[src/rtl/button_debounce.sv]
`default_nettype none
// +--------------------------------------------------------------------------+
// | Module   : button_debounce                                               |
// | Purpose  : Debounces a raw mechanical pushbutton. The button is          |
// |            synchronised, then sampled once per slow tick. A level change |
// |            is accepted only after STABLE_SAMPLES equal samples in a row.  |
// |            Produces the debounced level, one-clock press/release strobes |
// |            and an optional run/stop toggle latch.                        |
// | Params   : TICK_DIV       - sample-tick period in clocks (2..2^20)       |
// |            STABLE_SAMPLES - equal samples needed to accept (2..15)       |
// | Ports    : clock          in   sole clock, rising edge                   |
// |            reset_n        in   asynchronous active-low reset             |
// |            btn            in   raw, asynchronous, bouncy button          |
// |            level          out  debounced button state (registered)      |
// |            press_pulse    out  one-clock strobe on accepted press       |
// |            release_pulse  out  one-clock strobe on accepted release     |
// |            toggle         out  flips on every accepted press            |
// | Config   : DEBOUNCE_TOGGLE_EN - when defined the toggle latch is built;  |
// |            otherwise toggle is tied to 0.                                |
// | Revision : 1.0 - initial release                                         |
// +--------------------------------------------------------------------------+
module button_debounce #(
  parameter int TICK_DIV       = 250000,
  parameter int STABLE_SAMPLES = 4
) (
  input  logic clock,
  input  logic reset_n,
  input  logic btn,
  output logic level,
  output logic press_pulse,
  output logic release_pulse,
  output logic toggle
);

  localparam int            TICK_W    = $clog2(TICK_DIV);
  localparam logic [TICK_W-1:0] TICK_LAST = TICK_W'(TICK_DIV - 1);
  localparam logic [3:0]    SAMPLES_C = 4'(STABLE_SAMPLES);

  typedef enum logic [1:0] {
    IDLE      = 2'd0,
    PRESS_CHK = 2'd1,
    PRESSED   = 2'd2,
    REL_CHK   = 2'd3
  } state_t;

  // --------------------------------------------------------------------------
  // Two-flop synchronizer: the only consumer of the raw button
  // --------------------------------------------------------------------------
  logic sync_meta;
  logic btn_s;

  always_ff @(posedge clock or negedge reset_n) begin
    if (!reset_n) begin
      sync_meta <= 1'b0;
      btn_s     <= 1'b0;
    end else begin
      sync_meta <= btn;
      btn_s     <= sync_meta;
    end
  end

  // --------------------------------------------------------------------------
  // Free-running sample-tick divider
  // --------------------------------------------------------------------------
  logic [TICK_W-1:0] tick_cnt;
  logic              tick;

  assign tick = (tick_cnt == TICK_LAST);

  always_ff @(posedge clock or negedge reset_n) begin
    if (!reset_n) begin
      tick_cnt <= '0;
    end else if (tick) begin
      tick_cnt <= '0;
    end else begin
      tick_cnt <= tick_cnt + 1'b1;
    end
  end

  // --------------------------------------------------------------------------
  // Debounce FSM: state register
  // --------------------------------------------------------------------------
  state_t     state;
  state_t     state_nx;
  logic [3:0] cnt;
  logic [3:0] cnt_nx;
  logic [3:0] cnt_inc;
  logic       press_ev;
  logic       release_ev;

  assign cnt_inc = cnt + 4'd1;

  always_ff @(posedge clock or negedge reset_n) begin
    if (!reset_n) begin
      state <= IDLE;
      cnt   <= 4'd0;
    end else begin
      state <= state_nx;
      cnt   <= cnt_nx;
    end
  end

  // --------------------------------------------------------------------------
  // Debounce FSM: next state. Nothing moves outside tick cycles.
  // --------------------------------------------------------------------------
  always_comb begin
    state_nx   = state;
    cnt_nx     = cnt;
    press_ev   = 1'b0;
    release_ev = 1'b0;
    if (tick) begin
      case (state)
        IDLE: begin
          if (btn_s) begin
            state_nx = PRESS_CHK;
            cnt_nx   = 4'd1;
          end
        end
        PRESS_CHK: begin
          if (btn_s) begin
            if (cnt_inc == SAMPLES_C) begin
              state_nx = PRESSED;
              cnt_nx   = 4'd0;
              press_ev = 1'b1;
            end else begin
              cnt_nx = cnt_inc;
            end
          end else begin
            state_nx = IDLE;
            cnt_nx   = 4'd0;
          end
        end
        PRESSED: begin
          if (!btn_s) begin
            state_nx = REL_CHK;
            cnt_nx   = 4'd1;
          end
        end
        REL_CHK: begin
          if (!btn_s) begin
            if (cnt_inc == SAMPLES_C) begin
              state_nx   = IDLE;
              cnt_nx     = 4'd0;
              release_ev = 1'b1;
            end else begin
              cnt_nx = cnt_inc;
            end
          end else begin
            state_nx = PRESSED;
            cnt_nx   = 4'd0;
          end
        end
        default: begin
          state_nx = IDLE;
          cnt_nx   = 4'd0;
        end
      endcase
    end
  end

  // --------------------------------------------------------------------------
  // Registered outputs. level is decoded from the next state so that it
  // always matches the state register exactly; the strobes are high in the
  // clock that follows the accepting transition.
  // --------------------------------------------------------------------------
  always_ff @(posedge clock or negedge reset_n) begin
    if (!reset_n) begin
      level         <= 1'b0;
      press_pulse   <= 1'b0;
      release_pulse <= 1'b0;
    end else begin
      level         <= (state_nx == PRESSED) || (state_nx == REL_CHK);
      press_pulse   <= press_ev;
      release_pulse <= release_ev;
    end
  end

`ifdef DEBOUNCE_TOGGLE_EN
  // Flips on the same edge that raises press_pulse.
  logic toggle_q;

  always_ff @(posedge clock or negedge reset_n) begin
    if (!reset_n) begin
      toggle_q <= 1'b0;
    end else begin
      toggle_q <= toggle_q ^ press_ev;
    end
  end

  assign toggle = toggle_q;
`else
  assign toggle = 1'b0;
`endif

endmodule
`default_nettype wire
[config.mk]
export PLATFORM = asap7
export DESIGN_NAME = button_debounce
export DESIGN_NICKNAME = d
export VERILOG_FILES = /design/src/rtl/button_debounce.sv
export SDC_FILE = /design/constraint.sdc
export NUM_CORES = 1
export LEC_CHECK = 0
export ABC_AREA = 0
export CORE_AREA = 0.5 0.5 7.3 7.5
export CORNER = BC
export DETAILED_ROUTE_END_ITERATION = 7
export DIE_AREA = 0 0 7.8 8
export DONT_BUFFER_PORTS = 1
export RECOVER_POWER = 100
export SLEW_MARGIN = 20
export SYNTH_ARGS = -nofsm -noshare
export SYNTH_HDL_FRONTEND = slang
export SYNTH_SLANG_ARGS = --single-unit
[constraint.sdc]
# times in ps, capacitances in fF
create_clock -name clock -period 250 [get_ports clock]
set_input_delay 25 -clock clock [delete_from_list [all_inputs] [get_ports clock]]
set_output_delay 25 -clock clock [all_outputs]
set_load 2 [all_outputs]
### Word-level counts from Yosys, hierarchy flattened

Cells that the tools add are included.
Widths: inputs -> output; s select.

* output and inout bits: 4
* input port bits: 3
* flip-flop bits (word level): 29

* equality and inequality tests: 9
* muxes and demuxes: 22
* add/subtract/negate cells: 2
* reductions and logical operators: 3

Operators with widths (number)
* $mux 4: 5
* $add 18x1->18 const B: 1
* $eq 18x18->1 const B: 1
* $mux 18: 1
* $pmux 4 s4: 1
* $mux 2: 7
* $eq 2x2->1 const B: 4
* $pmux 2 s4: 1
* $mux 1: 7
* $add 4x1->4 const B: 1
* $eq 4x3->1 const B: 1
* $ne 2x2->1 const B: 2
* $reduce_and 3->1: 1
* $eq 2x1->1 const B: 1
* $logic_not 2->1: 1
* $logic_or 1x1->1: 1

### Depth between registers and ports, before layout

Gate-level depths: netlist (run 1).

* depth after elaboration: 8
* mapped depth: 6
* mapped depth without buffers: 5

### Worst setup path before layout (run 1)

No wires, ideal clock.

* path type: reg2reg
* start: reg tick_cnt[0]
* end: reg cnt[3]
* stages on the path, launching flop included: 6
* setup time: 15.5 ps
* clock period less this slack: 222.7 ps
* path slack: 27.3 ps
* arrival time: 207.2 ps
* path through: DFFASRHQNx1 -> OR4x2 -> OR5x1 -> OR3x1 -> OR5x1 -> OAI22x1

* cells in the longest elaborated chain, start to end: 2

RTL lines
* from (decl): line 65 `logic [TICK_W-1:0] tick_cnt;`
* from (signal assigned): line 76 `tick_cnt <= tick_cnt + 1'b1;`
* $eq 18x18->1: line 68 `assign tick = (tick_cnt == TICK_LAST);`
* $reduce_and 3->1 (no source line)
* to (signal assigned): line 99 `cnt <= cnt_nx;`
* to (decl): line 85 `logic [3:0] cnt;`

Every way passes these cells.
A chain may end at the register's enable or synchronous reset.

### Worst setup path in the final report (run 1)

* start: reg tick_cnt[1]
* end: reg cnt[3]

Same word-level chain as after synthesis.

==> results by group, run 1 <==
Outcome
  – Status: complete, no violations

Job
  – Max-Cap Viols: 0

Clock network
  – H-tree depth: 1
  – CTS tree: built
  – Post-CTS Resized: 0
  – Postcts setup bufs: 0
  – Post-CTS Hold Fix Bufs: 5
  – Clk buf depth: 2
  – Clock root cell: BUFx2
  – Worst skew pair latency: 39 ps
  – Clock buffer count from CTS: 3
  – Clock-pin slew on the worst setup and hold paths: 36 ps
  – Clock sink total: 28

Timing
  – Setup tns final: 0 ps
  – Minimum clock period: 238 ps
  – Setup WS post-layout: 12.2 ps
  – Final setup fails: 0
  – Least-Margin Pin Slew: 87.6 ps
  – Worst Clk Skew: 4.84 ps
  – FMAX: 4200 MHz
  – RSZ-0062 raised after global routing: no
  – Slew Limit Fails: 0
  – Rel. slew slack: 0.726
  – Period utilization: 0.951
  – Final hold vios: 0

Placement
  – DP HPWL: 223 um
  – GP Congestion: 0.535
  – Port Buffer Count: 0
  – Placed Cells: approximately 200
  – Pre-CTS setup slack: 20.9 ps

Finish
  – Layout Area Growth over Synthesis: 16.0%
  – Nets: 164
  – Fillers: 227
  – # diodes: 0
  – Multi-input gate area: ~8.3 um^2
  – Share of cells above drive strength 1: 0.206
  – Register area: 10.6 um^2
  – Post-Layout Cell Count: 210

Worst setup path
  – R2R cell count: 5
  – Critical Path Fanout Max: 6
  – Reg2Reg Setup Slack: about 12 ps
  – CP Class: flop to flop
  – Crit path DAT: between 200 and 300 ps
  – Worst r2r src: tick_cnt[1]
  – R2R Path End: cnt[3]
  – CP Data Required Time: ~270 ps
  – Critical path capture point type: flop
  – Worst setup SP type: flop

Yosys
  – Synthesized area per cell: roughly 0.16 um^2
  – Top cells by area, synth: DFFASRHQNx1, AND3x1, OAI21x1
  – Synth cell types: 26
  – Synth warn: 1
  – Post-Syn Instances: 125
  – Largest area contributor in the netlist: DFFASRHQNx1
  – Yosys reg bits: 28
  – Post-synth top area share: 0.531
  – Sequential-to-total area share from yosys stat: 0.531
  – Post-Syn Area: 20.0 um^2

Floorplanning
  – I/O Pins: 7
  – Core Rows: 25
  – Initial Utilization: 0.439
  – Die Wd: a little under 8 um
  – Core area: around 46 um^2
  – Die height: 8 um
  – Die area: 62.4 um^2

Global route
  – Vias in the first global route: 1208
  – Largest net degree at the start of global routing: 29
  – Tot GR Track Use: 0.0638
  – Global-route wire length before repair: 508 um
  – Gr ovfl total: 0

Detailed routing
  – Via density: ~5.7
  – Pre-antenna DRT Iters: 2
  – Overall routed net length: 294 um
  – Via count: 1203
  – # DRC: 0
  – Antenna Violating Nets Remaining: 0
  – Initial DRC Count: 13
  – Wirelength per Cell: 1.40 um

Power and ir drop
  – PwrDens: 7840 nW/um^2
  – Peak supply drop: about 2300 uV
  – Leakage power: between 0.01 and 0.015 uW

Hold path
  – Sink of the worst hold path: sync_meta
  – Worst hold path stage count: 3
  – Hold Startpoint: btn
  – HP Class: primary input to flop
==> cells by family after synthesis <==
family                    synth area share
xor gates and xnor gates            0.0810
buffers and inverters               0.0467
AOI/OAI and AO/OA                   0.0992
and+or+nand+nor                      0.238
DFF                                  0.531
other                              0.00438
==> critical path: stages, from the launching register on <==
cell and delay [ps]:
DFFASRHQNx1 58, OR4x1 42, OR5x1 41, OR3x1 27, OR5x1 41, OAI22x1 14
==> through the flow <==
step           utilization  hold slack [ps]  area [um^2]  total power (uW)
2_1_floorplan            -             8.10         21.2               110
3_3_place_gp         0.495             8.67         22.6               110
3_5_place_dp         0.495             8.71         22.6               110
4_1_cts              0.510             5.03         23.2               183
5_1_grt              0.509             4.21         23.2               188
6_report             0.509             5.66         23.2               182
==> power by group <==
part	internal (uW)	switching (uW)	total, uW
Sequential	100	0.547	101
Combinational	2.34	8.86	11.2
Clock	19.0	51.0	70.0
Total	121	60.4	182
==> cell usage in the layout, fill, tap and decap left out, types with 3 or more instances in the layout <==
cell type	count
XOR2x2	4
BUFx2	10
TIEHIx1	28
OR2x2	3
XNOR2x2	5
DFFASRHQNx1	28
INVx1	16
AND2x2	3
NAND2x1	9
OR3x1	7
OR5x1	6
OR3x4	3
AO21x1	3
OR4x1	5
AND3x1	10
OAI21x1	7
==> how the worst max path moves through the flow <==
stage                           start     end  slack (ps)  cells after the start
final                     tick_cnt[1]  cnt[3]          12                      5
after global routing      tick_cnt[1]  cnt[3]           8                      5
after CTS                 tick_cnt[1]  cnt[3]          14                      5
after detailed placement  tick_cnt[1]  cnt[3]          21                      5
after global placement    tick_cnt[1]  cnt[3]          25                      5
after floorplan           tick_cnt[0]  cnt[3]          27                      5
==> final cells by class <==
cell class,count,share of cell area
Clock buffer,3,0.00943
Sequential cell,28,0.458
Inverter,16,0.0302
Multi-Input combinational cell,76,0.360
Tap cell,50,0.0629
Tie cell,29,0.0547
Clock inverter,1,0.00314
Timing Repair Buffer,7,0.0220
==> per-layer routing <==
| layer | global-route usage | routed length (um) | vias up | share of wire |
|---|---|---|---|---|
| M7 | 0 | 0 | - | 0 |
| M6 | 0 | 0 | 0 | 0 |
| M5 | 0.0163 | 3 | 0 | 0.010 |
| M4 | 0.0130 | 17 | 6 | 0.058 |
| M3 | 0.140 | 162 | 48 | 0.55 |
| M2 | 0.139 | 111 | 686 | 0.38 |
| M1 | - | - | 463 | - |
==> cell usage after synthesis <==
cell         count
DFFASRHQNx1     28
INVx1           16
AND3x1          10
NAND2x1          9
OAI21x1          7
OR3x1            7
OR5x1            6
XNOR2x2          5
OR4x1            4
XOR2x2           4
AND2x2           3
AO21x1           3
OR2x2            3
OR3x4            3
BUFx2            2
NOR2x1           2
OA211x2          2
OA21x2           2
OAI22x1          2
AOI211x1         1
BUFx3            1
NOR3x1           1
OR4x2            1
TIEHIx1          1
TIELOx1          1
XNOR2x1          1
==> flip-flops by register name (all words and copies together) (netlist names) <==
signal and cells:
tick_cnt 18, state 2, btn_s 1, press_pulse 1, cnt 4, release_pulse 1, sync_meta 1
No activity file was read; power rests on OpenSTA's default activity.
==> inputs of run 2 (changes only) <==
--- a/config.mk
+++ b/config.mk
@@ -11,6 +11,7 @@
 export DETAILED_ROUTE_END_ITERATION = 7
 export DIE_AREA = 0 0 7.8 8
 export DONT_BUFFER_PORTS = 1
+export PLACE_DENSITY = 0.68
 export RECOVER_POWER = 100
 export SLEW_MARGIN = 20
 export SYNTH_ARGS = -nofsm -noshare
==> run 2 against run 1 <==
  * Register-to-register slack lost 5 ps
  * Die area is the same
  * Cell count shrank 0.95%
  * Clock skew shrank 0.70 ps
  * Combinational power is essentially flat
  * Utilization shrank 0.32 points
  * Worst hold slack gained 0.79 ps
  * Wire length shrank 4.8%
  * Design area shrank 0.63%
  * Sequential share of layout area grew 0.29 points
  * Count of clock-buffer cells in the layout is the same
  * Critical endpoint is now tick_cnt[14]
==> results by group, run 2 (synthesis results as in run 1) <==
Global route
  – Largest net degree at the start of global routing: 29
  – Vias in the first global route: roughly 1.2k
  – Tot GR Track Use: 0.0611
  – Gr ovfl total: 0
  – Global-route wire length before repair: about 500 um

Timing
  – Minimum clock period: roughly 240 ps
  – FMAX: 4120 MHz
  – Worst Clk Skew: 4.14 ps
  – Setup tns final: 0 ps
  – RSZ-0062 raised after global routing: no
  – Least-Margin Pin Slew: 87.5 ps
  – Setup WS post-layout: 7.19 ps
  – Final hold vios: 0
  – Final setup fails: 0
  – Rel. slew slack: 0.726
  – Worst hold slack: 6.45 ps
  – Slew Limit Fails: 0
  – Period utilization: 0.971

Clock network
  – Clock-pin slew on the worst setup and hold paths: 35 ps
  – Clock buffer count from CTS: 3
  – Clock root cell: BUFx2
  – Worst skew pair latency: about 38 ps
  – Clk buf depth: 2
  – Post-CTS Resized: 0
  – Post-CTS Hold Fix Bufs: 5
  – Postcts setup bufs: 0
  – CTS tree: built
  – Clock sink total: 28
  – H-tree depth: 1

Detailed routing
  – Wire length on M4: 16 um
  – Via count: about 1.2k
  – Max Used Layer: M5
  – Initial DRC Count: 31
  – WL M2: 107 um
  – Wirelength per Cell: 1.35 um
  – DR WL M3: 151 um
  – # DRC: 0
  – Antenna Violating Nets Remaining: 0
  – Via density: 5.75
  – Overall routed net length: 280 um
  – Pre-antenna DRT Iters: 2

Power and ir drop
  – Peak supply drop: 2100 uV
  – Leakage power: 0.00992 uW
  – PwrDens: 7860 nW/um^2

Placement
  – DP HPWL: 212 um
  – Pre-CTS setup slack: 14.6 ps
  – Port Buffer Count: 0
  – GP Congestion: 0.542

Outcome
  – Status: complete, no violations

Worst setup path
  – Critical path capture point type: flop
  – Max incr delay on CP: 60 ps
  – CP max-delay cell: OR5x1
  – Worst setup SP type: flop
  – CP Data Required Time: 275 ps
  – Crit path cell chain: OR4x1 > OR5x1 > OR3x1 > OAI21x1 > OA211x2
  – Crit path DAT: between 200 and 300 ps
  – Critical Path Fanout Max: 10
  – Largest delay share family, worst path: simple AND/OR/NAND/NOR gates
  – CP Class: flop to flop
  – Crit path buffers/inverters: 0

Finish
  – Largest regs: tick_cnt: 18 flops, cnt: 4 flops, state: 2 flops
  – Layout Area Growth over Synthesis: 15.2%
  – Max reg flops: 18
  – Nets: about 160
  – # diodes: 0
  – Most frequent cells in the layout: DFFASRHQNx1, TIEHIx1, INVx1
  – Share of cells above drive strength 1: 0.196
  – Reg with most FFs: tick_cnt
  – Final Core Density: 0.506

Floorplanning
  – Die Wd: between 7 and 8 um
  – Die area: approximately 62 um^2
  – Die height: around 8 um
  – Core Rows: 25
  – I/O Pins: 7
  – Core area: 45.6 um^2
  – Initial Utilization: 0.439

Hold path
  – HP Class: primary input to flop

Job
  – Max-Cap Viols: 0
## run 2: changes by cell type in the layout (fill, tap and decap cells not counted), sizes merged
| cell | before | now |
|---|---|---|
| BUF | 10 | 8 |
## run 2: worst min-delay path, cell delays in order
cell and delay [ps]:
BUFx2 11, BUFx2 12, BUFx2 12
## run 2: stage by stage
stage               cells  area [um^2]  total power [uW]
floorplan             152         21.2               110
global placement      199         22.4               110
detailed placement    199         22.4               110
CTS                   208         23.1               183
global route          208         23.0               188
finish                208         23.0               181
## run 2: worst paths after layout
check / from / to / slack, ps / cells after the start
worst max-delay path: tick_cnt[0] / tick_cnt[14] / 7 / 5
worst min-delay path: btn / sync_meta / 6 / 3
worst max register to register: tick_cnt[0] / tick_cnt[14] / 7 / 5
worst min register to register: sync_meta / btn_s / 32 / 1
max in group asynchronous: reset_n / tick_cnt[11] / 221 / 2
min in group asynchronous: reset_n / cnt[0] / 8 / 2
## run 2: metal layers
layer,up-vias,GRT usage
M7,-,0
M6,0,0
M5,0,0.0122
M4,6,0.0130
M3,45,0.132
M2,687,0.139
M1,459,-
## run 2: cell type report
cell class                 instances  area (um^2)
clock buffer                       3        0.219
clock inverter                     1       0.0729
fill                             214         22.5
inverter                          16        0.700
multi-input combinational         76         8.34
sequential                        28         10.6
tap                               50         1.46
tie                               29         1.27
timing repair buffer               5        0.365
## run 2: power breakdown
group,total [uW],internal [uW],switching (uW)
clock network,69.3,19.0,50.3
logic,11.2,2.34,8.83
registers,101,100,0.536
total,181,121,59.7
